===== config.mk =====
export PLATFORM = ihp-sg13g2
export DESIGN_NAME = vec_elem_serializer
export DESIGN_NICKNAME = d
export VERILOG_FILES = /design/src/rtl/vec_elem_serializer.sv
export SDC_FILE = /design/constraint.sdc
export NUM_CORES = 1
export LEC_CHECK = 0
export ABC_CLOCK_PERIOD_IN_PS = 1400
export BUFFER_PORTS_ARGS = -buffer_cell sg13g2_buf_2
export CORE_UTILIZATION = 45
export CTS_BUF_LIST = sg13g2_buf_4 sg13g2_buf_8 sg13g2_buf_16
export DETAILED_ROUTE_END_ITERATION = 10
export GPL_TIMING_DRIVEN = 0
export PLACE_DENSITY = 0.69
export SETUP_SLACK_MARGIN = 0.3
export SYNTH_ARGS = -nofsm -noshare
export SYNTH_HDL_FRONTEND = slang
export SYNTH_SLANG_ARGS = --single-unit

===== constraint.sdc =====
create_clock -name clk -period 1.4 [get_ports clk]
set_clock_uncertainty 0.2 [all_clocks]
set_input_delay 0.28 -clock clk [delete_from_list [all_inputs] [get_ports clk]]
set_output_delay 0.28 -clock clk [all_outputs]
set_load 0.02 [all_outputs]

===== src/rtl/vec_elem_serializer.sv =====
// Serializes a packed {vl, data} vector word into a val/rdy stream of elements, lowest index first.
// Optional sticky over-length flag on port err when VEC_SER_ERR_EN is defined.
module vec_elem_serializer #(
    parameter int ELEM_W    = 8,
    parameter int NUM_ELEMS = 4,
    parameter int VL_W      = $clog2(NUM_ELEMS + 1)
) (
    input  logic                            clk,
    input  logic                            reset,
    input  logic [VL_W+ELEM_W*NUM_ELEMS-1:0] recv_msg,
    input  logic                            recv_val,
    output logic                            recv_rdy,
    output logic [ELEM_W-1:0]               send_msg,
    output logic [VL_W-1:0]                 send_idx,
    output logic                            send_last,
    output logic                            send_val,
    input  logic                            send_rdy
`ifdef VEC_SER_ERR_EN
    ,
    output logic                            err
`endif
);

    localparam int DATA_W = ELEM_W * NUM_ELEMS;
    localparam int MSG_W  = VL_W + DATA_W;
    localparam logic [VL_W-1:0] MAX_VL = VL_W'(NUM_ELEMS);

    typedef enum logic {
        IDLE = 1'b0,
        EMIT = 1'b1
    } state_t;

    state_t            r_state;
    state_t            w_state_nxt;
    logic [DATA_W-1:0] r_data;
    logic [VL_W-1:0]   r_vl;
    logic [VL_W-1:0]   r_idx;

    logic [VL_W-1:0]   w_in_vl;
    logic [VL_W-1:0]   w_vl_clamped;
    logic [DATA_W-1:0] w_in_data;
    logic [DATA_W-1:0] w_shifted;
    logic              w_accept;
    logic              w_elem_hs;

    assign w_in_vl      = recv_msg[MSG_W-1 -: VL_W];
    assign w_in_data    = recv_msg[DATA_W-1:0];
    assign w_vl_clamped = (w_in_vl > MAX_VL) ? MAX_VL : w_in_vl;

    // Element outputs depend only on registered state; they simply hold while IDLE.
    assign w_shifted = r_data >> (r_idx * ELEM_W);
    assign send_msg  = w_shifted[ELEM_W-1:0];
    assign send_idx  = r_idx;
    assign send_last = (r_idx == r_vl - 1'b1);

    always_comb begin
        w_state_nxt = r_state;
        send_val    = 1'b0;
        w_elem_hs   = 1'b0;
        recv_rdy    = 1'b0;
        w_accept    = 1'b0;

        send_val  = (r_state == EMIT);
        w_elem_hs = send_val && send_rdy;
        // Accepting on the last handshake lets vectors run back to back without a bubble.
        recv_rdy  = (r_state == IDLE) || (w_elem_hs && send_last);
        w_accept  = recv_val && recv_rdy;

        if (w_accept) begin
            w_state_nxt = (w_vl_clamped != '0) ? EMIT : IDLE;
        end else if (w_elem_hs && send_last) begin
            w_state_nxt = IDLE;
        end
    end

    always_ff @(posedge clk or posedge reset) begin
        if (reset) begin
            r_state <= IDLE;
        end else begin
            r_state <= w_state_nxt;
        end
    end

    always_ff @(posedge clk or posedge reset) begin
        if (reset) begin
            r_data <= '0;
            r_vl   <= '0;
            r_idx  <= '0;
        end else if (w_accept) begin
            r_data <= w_in_data;
            r_vl   <= w_vl_clamped;
            r_idx  <= '0;
        end else if (w_elem_hs && !send_last) begin
            r_idx <= r_idx + 1'b1;
        end
    end

`ifdef VEC_SER_ERR_EN
    logic r_err;

    always_ff @(posedge clk or posedge reset) begin
        if (reset) begin
            r_err <= 1'b0;
        end else if (w_accept && (w_in_vl > MAX_VL)) begin
            r_err <= 1'b1;
        end
    end

    assign err = r_err;
`endif

endmodule


# Word level (Yosys, flattened, before mapping)

Cells that the tools add are included.

Flip-flop bits (word level): 39
Input port bits: 39
Output and inout bits: 14
Word-level logic and storage cells: 25

Add/subtract/negate cells: 2
Order comparisons: 1
Equality and inequality tests: 1
Shift operators: 1
Multiplexer cells: 6
Bitwise operators: 1
Reductions and logical operators: 9

Operators by type and width:

| operator              | count |
|---|---|
| $shr A32 B6 Y8        | 1 |
| $mux W3               | 3 |
| $logic_and A1 B1 Y1   | 4 |
| $reduce_bool A2 Y1    | 2 |
| $add A3 B1 Y3 const B | 1 |
| $eq A3 B3 Y1          | 1 |
| $gt A3 B3 Y1 const B  | 1 |
| $mux W1               | 3 |
| $reduce_bool A3 Y1    | 1 |
| $sub A3 B1 Y3 const B | 1 |
| $logic_not A1 Y1      | 1 |
| $logic_or A1 B1 Y1    | 1 |
| $not A1 Y1            | 1 |

# Longest topological paths before layout

Gate-level depths: netlist of the first run.

Depth in word-level cells: 6
Depth in mapped cells: 8
Gate-level depth less buffers: 5

# Worst setup path after synthesis of the first run

No wires, ideal clock.

Path kind: register to output
Start point: register r_idx[0], in the netlist send_idx[0]
End point: output port recv_rdy
Arrival time: 1043 ps
Required time: 920 ps
Setup slack: -123 ps
Cell stages (with the launch flop): 7
Path through: dfrbpq_1 -> buf_1 -> inv_1 -> nor4_1 -> a221oi_1 -> buf_4 -> o21ai_1

Word-level cells in the longest chain between the ends: 3

Ends and longest elaborated chain:

| item                     | RTL line | source |
|---|---|---|
| start: declaration       | 37       | `logic [VL_W-1:0] r_idx;` |
| start signal: assignment | 94       | `r_idx <= r_idx + 1'b1;` |
| $eq A3 B3 Y1             | 54       | `assign send_last = (r_idx == r_vl - 1'b1);` |
| $logic_and A1 B1 Y1      | 66       | `recv_rdy = (r_state == IDLE) \|\| (w_elem_hs && send_last);` |
| $logic_or A1 B1 Y1       | 66       |  |
| end: declaration         | 12       | `output logic recv_rdy,` |

Every way passes these cells.

# Worst setup path after layout of the first run

Start point: register r_vl[2]
End point: output port recv_rdy

Word-level cells in the longest chain between the ends: 4

Ends and longest elaborated chain:

| item                     | RTL line | source |
|---|---|---|
| start: declaration       | 36       | `logic [VL_W-1:0] r_vl;` |
| start signal: assignment | 91       | `r_vl <= w_vl_clamped;` |
| $sub A3 B1 Y3            | 54       |  |
| $eq A3 B3 Y1             | 54       |  |
| $logic_and A1 B1 Y1      | 66       |  |
| $logic_or A1 B1 Y1       | 66       |  |

Every way passes these cells.

==> results of run 1 <==
flip-flops by register name, indices dropped and copies added (netlist names):
| name | flops |
|---|---|
| r_data | 32 |
| r_vl | 3 |
| send_idx | 3 |
| send_val | 1 |
report_power, final:
group          internal [mW]  switching [mW]  total (mW)
combinational           1.98            1.28        3.26
sequential              1.78           0.183        1.96
clock                  0.251           0.291       0.543
total                   4.01            1.76        5.76
through the flow:
step	cell area [sq um]	cells	power (mW)	util, %
after CTS	6730	468	5.40	59.2
after floorplan	5340	346	3.65	-
after global placement	5790	396	4.14	50.9
final	7030	475	5.76	61.8
after detailed placement	6080	436	4.31	53.5
after global routing	7030	475	6.03	61.8
layout make-up:
class	instances	area [sq um]	share of cell area [%]
plain buffers	35	414	5.89
clock buffers	9	131	1.86
clock inverters	7	38.1	0.542
inverters	6	49.0	0.697
multi-input cells	266	3070	43.7
flip-flops and latches	39	1920	27.3
repair buffers	113	1400	20.0
what timing repair did:
action,CTS,global route
gates resized for setup,40,32
pin swaps,5,5
endpoints found under the hold margin,0,0
hold buffers,0,0
setup buffers,16,7
endpoints found under the setup margin,65,52
layer usage:
layer	GRT usage [%]	up-vias	wire, microns
Metal5	0	-	0
Metal4	0.502	0	736
Metal3	14.4	128	6040
Metal2	24.0	1462	7510
Metal1	-	1563	-
worst max-delay path by stage:
stage,startpoint,endpoint,slack (ps),cells past startpoint
4_1_cts,r_vl[2],recv_rdy,-350,8
3_5_place_dp,recv_val,r_data[21],-440,9
3_3_place_gp,send_rdy,recv_rdy,-310,5
5_1_grt,r_vl[2],recv_rdy,-500,8
6_report,r_vl[2],recv_rdy,-400,8
2_1_floorplan,send_idx[2],recv_rdy,-60,5
cell usage after synthesis, drive strengths merged:
cell type	count	area, sq um
mux2	22	399
nand3	47	426
nand4	5	54.4
nor2	5	36.3
buf	35	305
inv	6	32.7
dfrbpq	39	1910
o21ai	23	209
nand2b	1	9.07
a221oi	11	160
nor3	2	18.1
xnor2	2	29.0
a22oi	6	65.1
nor4	2	21.8
nand3b	34	432
mux4	8	305
a21o	2	25.4
a21oi	24	218
and3	11	140
nand2	48	348
nor2b	13	118
worst reg2reg max path, delay by kind of cell, from the launching register on:
family,cells,stage delay (ps)
DFF,1,190
and+or+nand+nor,2,160
AOI/OAI and AO/OA,1,160
xor gates and xnor gates,1,140
muxes,1,180
buffers and inverters,5,550
kinds of logic after synthesis:
group | after synthesis
and+or+nand+nor | 168
AOI/OAI and AO/OA | 66
buffers and inverters | 41
DFF | 39
muxes | 30
xor gates and xnor gates | 2
==> flow_summary.json, run 1 <==
{
  "status": "complete, but fails checks",
  "violations": "negative setup slack",
  "clk_pin_slew_ps": 50,
  "hold_viol": 0,
  "gp_congestion": 0.500,
  "nets": 509,
  "cp_cell_sequence": "xnor2_1, and3_1, a221oi_1, buf_4, buf_8, o21ai_1, buf_2, buf_8",
  "hold_end": "r_data[26]",
  "vdd_drop_max_mv": 11.2,
  "fin_crit_sh_pct": 129,
  "cap_violations": 0,
  "fillCellCount": 567,
  "vias_per_cell": 6.64,
  "io_pins": 53,
  "max_freq_mhz": 556,
  "ys_types": 24,
  "synth-simple-area-share_pct": 30.5,
  "slowest_stage": "dfrbpq_2",
  "yosys.area_share.xor_xnor_pct": 0.552,
  "core_sq_um": 11400,
  "worstPathBufferInverterCount": 4,
  "synth_compound_area_share_pct": 12.9,
  "postSynthCellCount": 346,
  "p_leak_nw": 332,
  "fin_setup_tns_ps": -10860,
  "hold_class": "in2reg",
  "drive_gt1_share_pct": 24.0,
  "critical_path_required_ps": 920,
  "clock_path_buffers": 2,
  "final_cell_mix": "buf_1 (63), buf_2 (53), nand2_1 (48), nand3_1 (47)",
  "muxShareOfSynthArea_pct": 13.4,
  "cts_sinks": 39,
  "cts_tree": "done",
  "placementRows": 28,
  "cpMostUsedCell": "buf_8",
  "initial_core_util_pct": 46.2,
  "yosysWarnings": 1,
  "final_common_cell": "buf_1",
  "vias": 3153,
  "r2r_start": "r_vl[2]",
  "start_kind": "flop",
  "crit_path_max_incr_delay_ps": 190,
  "cp_max_fo": 3,
  "wl_per_cell_microns": 30.1,
  "worst_pin_slew_ps": 261,
  "syn2layout_area_growth_pct": 33.6,
  "dr.pass1.iters": 4,
  "grt_pass1_wl_microns": 21700,
  "critical_path_class": "reg2out",
  "rr_endpoint": "r_data[7]",
  "synth_comb_area_leader": "simple AND/OR/NAND/NOR gates",
  "cts-root-buf": "buf_4",
  "netlist_area_sq_um": 5260,
  "grt_pass1_vias": 3126,
  "syn_area_per_cell_sq_um": 15.2,
  "whs_ps": 45.5,
  "end_kind": "primary output",
  "fin_crit_ps": 1800,
  "p_per_area_nw_per_um2": 820,
  "taps": 0,
  "die_height_microns": 143,
  "slew-limit-headroom_pct": 89.6,
  "numPortBuffers": 50,
  "setup_viol": 49,
  "setup_ws_ps": -400,
  "rsz0062_at_grt": "true",
  "reg2reg_depth": 10,
  "place_worst_setup_slack_ps": -443,
  "grt_start_max_net_pins": 9,
  "drt_wl_total_microns": 14300,
  "first_iter_violations": 388,
  "diodes": 0,
  "die_w_microns": 143,
  "cpLargestDelayFamily": "buffers and inverters",
  "remaining_drc_errors": 0,
  "cp.arrival_ps": 1320,
  "drv_fanout": 0,
  "antenna_found_initial": 0,
  "grt_usage_pct": 9.43,
  "synthesis.nets": 385,
  "ant_nets": 0,
  "drv_slew": 0,
  "dieArea_sq_um": 20500,
  "min_from": "recv_msg[26]",
  "whs_path_depth": 3,
  "reg2reg_slack_ps": -290,
  "clkLatencyLatePin_ps": 220,
  "numCtsBuffers": 9,
  "grt_overflow": 0,
  "ys_ff_latch": 39,
  "htree_levels": 3,
  "hpwl_microns": 10500,
  "seq_area_frac_synth_pct": 36.3
}
No activity file was read; power rests on OpenSTA's default activity.
==> inputs of run 2 (changes only) <==
ABC_AREA = 1   (was unset)
PLACE_DENSITY = 0.72   (was 0.69)
==> run 2 against run 1 <==
Net effect:
- the flow still finishes with violations (negative setup slack)
- register-to-register slack barely moved
- non-clock buffer count shrank 18
- flip-flop and latch count stayed put
- largest power group unchanged
- highest routed layer is now Metal5
- combinational power is 29% higher
==> flow_summary.json, run 2 <==
{
  "status": "complete, but fails checks",
  "violations": "negative setup slack",
  "core_sq_um": 7890,
  "slew-limit-headroom_pct": 90.5,
  "start_kind": "flop",
  "dieArea_sq_um": 16000,
  "numCtsBuffers": 9,
  "ys_ff_latch": 39,
  "regMostFlops": "r_data",
  "postSynthCellCount": 245,
  "drt_wl_total_microns": 10500,
  "critical_path_class": "reg2out",
  "grt_overflow": 0,
  "yosysWarnings": 1,
  "numPortBuffers": 51,
  "grt_usage_pct": 8.87,
  "synth_most_common_cell": "nand2_1",
  "cp_cell_sequence": "buf_8, buf_16, nand2_2, nand3_1, nand2_1, nand3_1, nand2_2, buf_8, buf_16, buf_16, buf_16",
  "worst_pin_slew_ps": 239,
  "clk_pin_slew_ps": 50,
  "rsz0062_at_grt": "true",
  "die_w_microns": 126,
  "htree_levels": 3,
  "drv_slew": 0,
  "fin_setup_tns_ps": -10580,
  "remaining_drc_errors": 0,
  "syn2layout_area_growth_pct": 63.3,
  "cap_violations": 0,
  "synth_area_leader_cell": "dfrbpq_1",
  "grt_pass1_wl_microns": 14900,
  "setup_ws_ps": -296,
  "cp_max_fo": 2,
  "hpwl_microns": 6600,
  "synth_top_area_share_pct": 50.9,
  "cpLargestDelayFamily": "buffers and inverters",
  "grt_pass1_vias": 2208,
  "drive_gt1_share_pct": 41.0,
  "crit_path_max_incr_delay_ps": 200,
  "vias": 2166,
  "taps": 0,
  "clkLatencyLatePin_ps": 230,
  "syn_area_per_cell_sq_um": 15.3,
  "synthesis.nets": 284,
  "cts-root-buf": "buf_4",
  "vias_per_cell": 5.76,
  "cts_sinks": 39,
  "hold_viol": 0,
  "synth_common_cells": "nand2_1 (74), dfrbpq_1 (39), nand3_1 (39), inv_1 (17), nand2_2 (12)",
  "first_iter_violations": 197,
  "synthTopCellsByArea": "dfrbpq_1 (51%), nand2_1 (14%), nand3_1 (9.4%)",
  "ant_nets": 0,
  "fin_crit_sh_pct": 121,
  "ys_types": 18,
  "netlist_area_sq_um": 3750,
  "cts_tree": "done",
  "vdd_drop_max_mv": 23.4,
  "synth_ff_type": "dfrbpq_1",
  "place_worst_setup_slack_ps": -654,
  "largest_register_ffs": 32,
  "placementRows": 23,
  "nets": 410,
  "clock_path_buffers": 2,
  "slowest_stage": "dfrbpq_2",
  "initial_core_util_pct": 47.6,
  "seq_area_frac_synth_pct": 50.9,
  "antenna_found_initial": 0,
  "grt_start_max_net_pins": 9,
  "drv_fanout": 0,
  "io_pins": 53,
  "placed_cell_area_sq_um": 4570,
  "cpMostUsedCell": "buf_16",
  "cp.arrival_ps": 1220,
  "dr.pass1.iters": 4,
  "whs_ps": 12.9,
  "p_leak_nw": 188,
  "diodes": 0,
  "die_height_microns": 126,
  "max_freq_mhz": 589,
  "end_kind": "primary output",
  "fin_crit_ps": 1700,
  "gp_congestion": 0.494,
  "hold_class": "in2reg",
  "p_per_area_nw_per_um2": 1180,
  "setup_viol": 49,
  "wl_per_cell_microns": 27.8,
  "final_common_cell": "nand2_1",
  "final_cell_mix": "nand2_1 (53), buf_2 (50), nand3_1 (39), dfrbpq_1 (35), nand2_2 (33)",
  "critical_path_required_ps": 920,
  "finish.instance_area_sq_um": 6130,
  "worstPathBufferInverterCount": 6
}
## run 2: area by class of cell
class,instances,area (sq um)
Sequential cell,39,1920
Timing Repair Buffer,115,1910
Fill cell,286,1760
Multi-Input combinational cell,174,1630
Buffer,15,397
Clock buffer,9,131
Inverter,17,109
Clock inverter,7,38.1
## run 2: power breakdown
group | switching, mW | internal, mW
Clock | 0.289 | 0.251
Combinational | 1.65 | 2.55
Sequential | 0.257 | 2.24
Total | 2.20 | 5.04
## run 2: path summary, 6_finish.rpt
| kind | start | to | slack (ps) | cells past startpoint |
|---|---|---|---|---|
| worst max register to register | send_idx[2] | r_data[16] | -290 | 16 |
| max in group asynchronous | reset | r_data[1] | 340 | 4 |
| worst max-delay path | send_idx[2] | recv_rdy | -300 | 11 |
| worst min register to register | r_data[8] | r_data[8] | 90 | 2 |
| min in group asynchronous | reset | send_idx[2] | 80 | 2 |
| worst min-delay path | recv_msg[5] | r_data[5] | 10 | 3 |
## run 2: layer usage
layer | global-route usage [%] | vias to the layer above | share of wire (%) | routed length, microns
Metal2 | 23.4 | 975 | 52 | 5480
Metal3 | 13.0 | 91 | 41 | 4260
Metal5 | 0 | - | 0.46 | 48
Metal1 | - | 1096 | - | -
Metal4 | 0.389 | 4 | 6.5 | 678
## run 2: cell families after synthesis
family | after synthesis | share of synthesized area (%)
XOR/XNOR | 3 | 1.16
flip-flops | 39 | 50.9
AND/OR/NAND/NOR | 145 | 31.6
buffers and inverters | 32 | 8.94
AO/OA/AOI/OAI | 26 | 7.44
## run 2: worst register-to-register path, stage delays in order, from the launching register on
cell and delay (ps):
dfrbpq_2 200, buf_8 80, buf_16 70, nand2_2 30, nand3_1 100, nand2_1 80, nand3_1 100, nand2_2 60
buf_8 80, buf_16 70, buf_2 90, buf_16 80, buf_16 70, buf_8 70, buf_8 70, nand3_1 80
nand2_1 60
## run 2: timing repair
item                                    CTS  global route
hold buffers                              0             7
setup buffers                            29             5
cloned                                    0             0
pin swaps                                15            18
endpoints found under the setup margin   49            52
resized for setup                        85            23
hold endpoints to repair                  0             7
## run 2: stage by stage
| stage | std cells | utilization (%) | power [mW] |
|---|---|---|---|
| floorplan | 245 | - | 4.00 |
| global route | 376 | 77.7 | 7.60 |
| CTS | 364 | 72.4 | 6.60 |
| detailed placement | 319 | 58.0 | 4.68 |
| global placement | 296 | 55.9 | 4.53 |
| finish | 376 | 77.7 | 7.24 |
==> inputs of run 3 (changes only) <==
CORE_UTILIZATION = 30   (was 45)
PLACE_DENSITY = 0.54   (was 0.72)
==> run 3 against run 2 <==
Net effect:
- setup slack improved by 34 ps
- register-to-register slack improved by 30 ps
- total power decreased by 3.3%
- non-clock buffer count increased by 2
- utilization decreased by 28 points
- sequential share of layout area increased by 0.065 points
- die area increased by 35%
- final cell count increased by 0.53%
- cell area decreased by 0.21%
- wire length decreased by 3.1%
- the run still ends with negative setup slack unresolved
- hold slack improved by 4.1 ps
==> flow_summary.json, run 3 (synthesis gave the netlist of run 2 again) <==
{
  "status": "complete, but fails checks",
  "violations": "negative setup slack",
  "hpwl_microns": 7190,
  "stdcell_count": 378,
  "syn2layout_area_growth_pct": 63.0,
  "dr.pass1.iters": 4,
  "hold_viol": 0,
  "fin_crit_ps": 1660,
  "cap_violations": 0,
  "vias": 2029,
  "clkLatencyLatePin_ps": 230,
  "die_w_microns": 147,
  "clk_pin_slew_ps": 40,
  "critical_path_required_ps": 920,
  "start_kind": "flop",
  "cts_sinks": 39,
  "regMostFlops": "r_data",
  "hold_end": "r_data[20]",
  "slew-limit-headroom_pct": 90.1,
  "fin_crit_sh_pct": 119,
  "max_freq_mhz": 602,
  "drive_gt1_share_pct": 46.6,
  "rr_endpoint": "r_data[25]",
  "htree_levels": 3,
  "drv_fanout": 0,
  "vdd_drop_max_mv": 9.49,
  "p_per_area_nw_per_um2": 1140,
  "taps": 0,
  "nets": 412,
  "cp-startpoint": "send_idx[2]",
  "numCtsBuffers": 9,
  "r2r_start": "send_idx[2]",
  "placed_cell_area_sq_um": 4570,
  "core_sq_um": 12200,
  "diodes": 0,
  "placementRows": 29,
  "cp_cell_sequence": "buf_8, buf_16, nand2_2, nand3_1, nand2_2, nand3_1, nand2_2, buf_8, buf_16, buf_16, buf_16",
  "area.sequential_sq_um": 1920,
  "wirelength_metal2_microns": 5730,
  "hold_class": "in2reg",
  "grt_pass1_wl_microns": 15200,
  "cts_tree": "done",
  "drv_slew": 0,
  "grt_overflow": 0,
  "critical_path_class": "reg2out",
  "setup_viol": 49,
  "slowest_stage": "dfrbpq_2",
  "grt_usage_pct": 6.55,
  "post-route-util_pct": 50.1,
  "p_leak_nw": 438,
  "die_height_microns": 147,
  "antenna_found_initial": 0,
  "setup_ws_ps": -262,
  "finish.instance_area_sq_um": 6120,
  "clock_path_buffers": 2,
  "min_from": "recv_msg[20]",
  "worst_pin_slew_ps": 248,
  "rsz0062_at_grt": "true",
  "fillCellCount": 720,
  "wl_metal3_microns": 4260,
  "whs_ps": 17.0,
  "cpMostUsedCell": "buf_16",
  "cp_max_fo": 2,
  "grt_start_max_net_pins": 9,
  "final_cell_mix": "nand2_2 (58), buf_2 (50), nand3_1 (39), dfrbpq_1 (35), buf_1 (32)",
  "ant_nets": 0,
  "io_pins": 53,
  "cts-root-buf": "buf_4",
  "remaining_drc_errors": 0,
  "multiInputGateArea_sq_um": 1720,
  "wl_metal4_microns": 145,
  "power_mw": 7.00,
  "reg2reg_slack_ps": -260,
  "place_worst_setup_slack_ps": -724,
  "numPortBuffers": 51,
  "wl_per_cell_microns": 26.8,
  "whs_path_depth": 3,
  "crit_path_max_incr_delay_ps": 200,
  "vias_per_cell": 5.37,
  "final_common_cell": "nand2_2",
  "fin_setup_tns_ps": -10940,
  "drt_wl_total_microns": 10100,
  "first_iter_violations": 124,
  "gp_congestion": 0.488,
  "end_kind": "primary output",
  "place_inst": 319,
  "largest_register_ffs": 32,
  "reg2reg_depth": 17,
  "grt_pass1_vias": 2194,
  "cp.arrival_ps": 1180,
  "initial_core_util_pct": 30.8,
  "dieArea_sq_um": 21600
}
==> run 3: cell types whose count changed in the layout (fill, tap and decap cells not counted), sizes merged <==
cell	delta
dlygate4sd3	+2
==> run 3: worst max path at each step <==
stage	slack [ps]	endpoint	cells past startpoint
2_1_floorplan	160	recv_rdy	8
3_3_place_gp	6	recv_rdy	8
3_5_place_dp	-720	send_idx[0]	13
4_1_cts	-260	recv_rdy	11
5_1_grt	-380	recv_rdy	11
6_report	-260	recv_rdy	11
==> run 3: repair_timing <==
item | in CTS | in global routing
hold endpoints to repair | 0 | 9
gates resized for setup | 99 | 25
hold buffers | 0 | 9
pin swaps | 15 | 5
gates cloned | 0 | 0
setup endpoints to repair | 49 | 52
setup buffers | 29 | 5
==> run 3: routing by layer <==
| metal | track usage (%) | share of wire, % | vias to the layer above |
|---|---|---|---|
| Metal5 | 0 | 0 | - |
| Metal4 | 0 | 1.4 | 0 |
| Metal3 | 9.82 | 42 | 29 |
| Metal2 | 17.3 | 57 | 896 |
| Metal1 | - | - | 1104 |
==> run 3: layout make-up <==
class / count / area share (%)
Inverter: 17 / 1.78
Sequential cell: 39 / 31.3
Buffer: 15 / 6.14
Clock buffer: 9 / 2.14
Timing Repair Buffer: 117 / 29.9
Multi-Input combinational cell: 174 / 28.1
Clock inverter: 7 / 0.623
==> run 3: report_power, final <==
part	total, mW	switching [mW]	internal, mW
clock network	0.533	0.282	0.251
registers	2.51	0.261	2.24
logic	3.96	1.61	2.35
total	7.00	2.16	4.85
==> run 3: worst max-delay path: cells and delay by family (launching register included) <==
family | cells | cell delay (ps)
buffers and inverters | 6 | 410
DFF | 1 | 200
and+or+nand+nor | 5 | 310
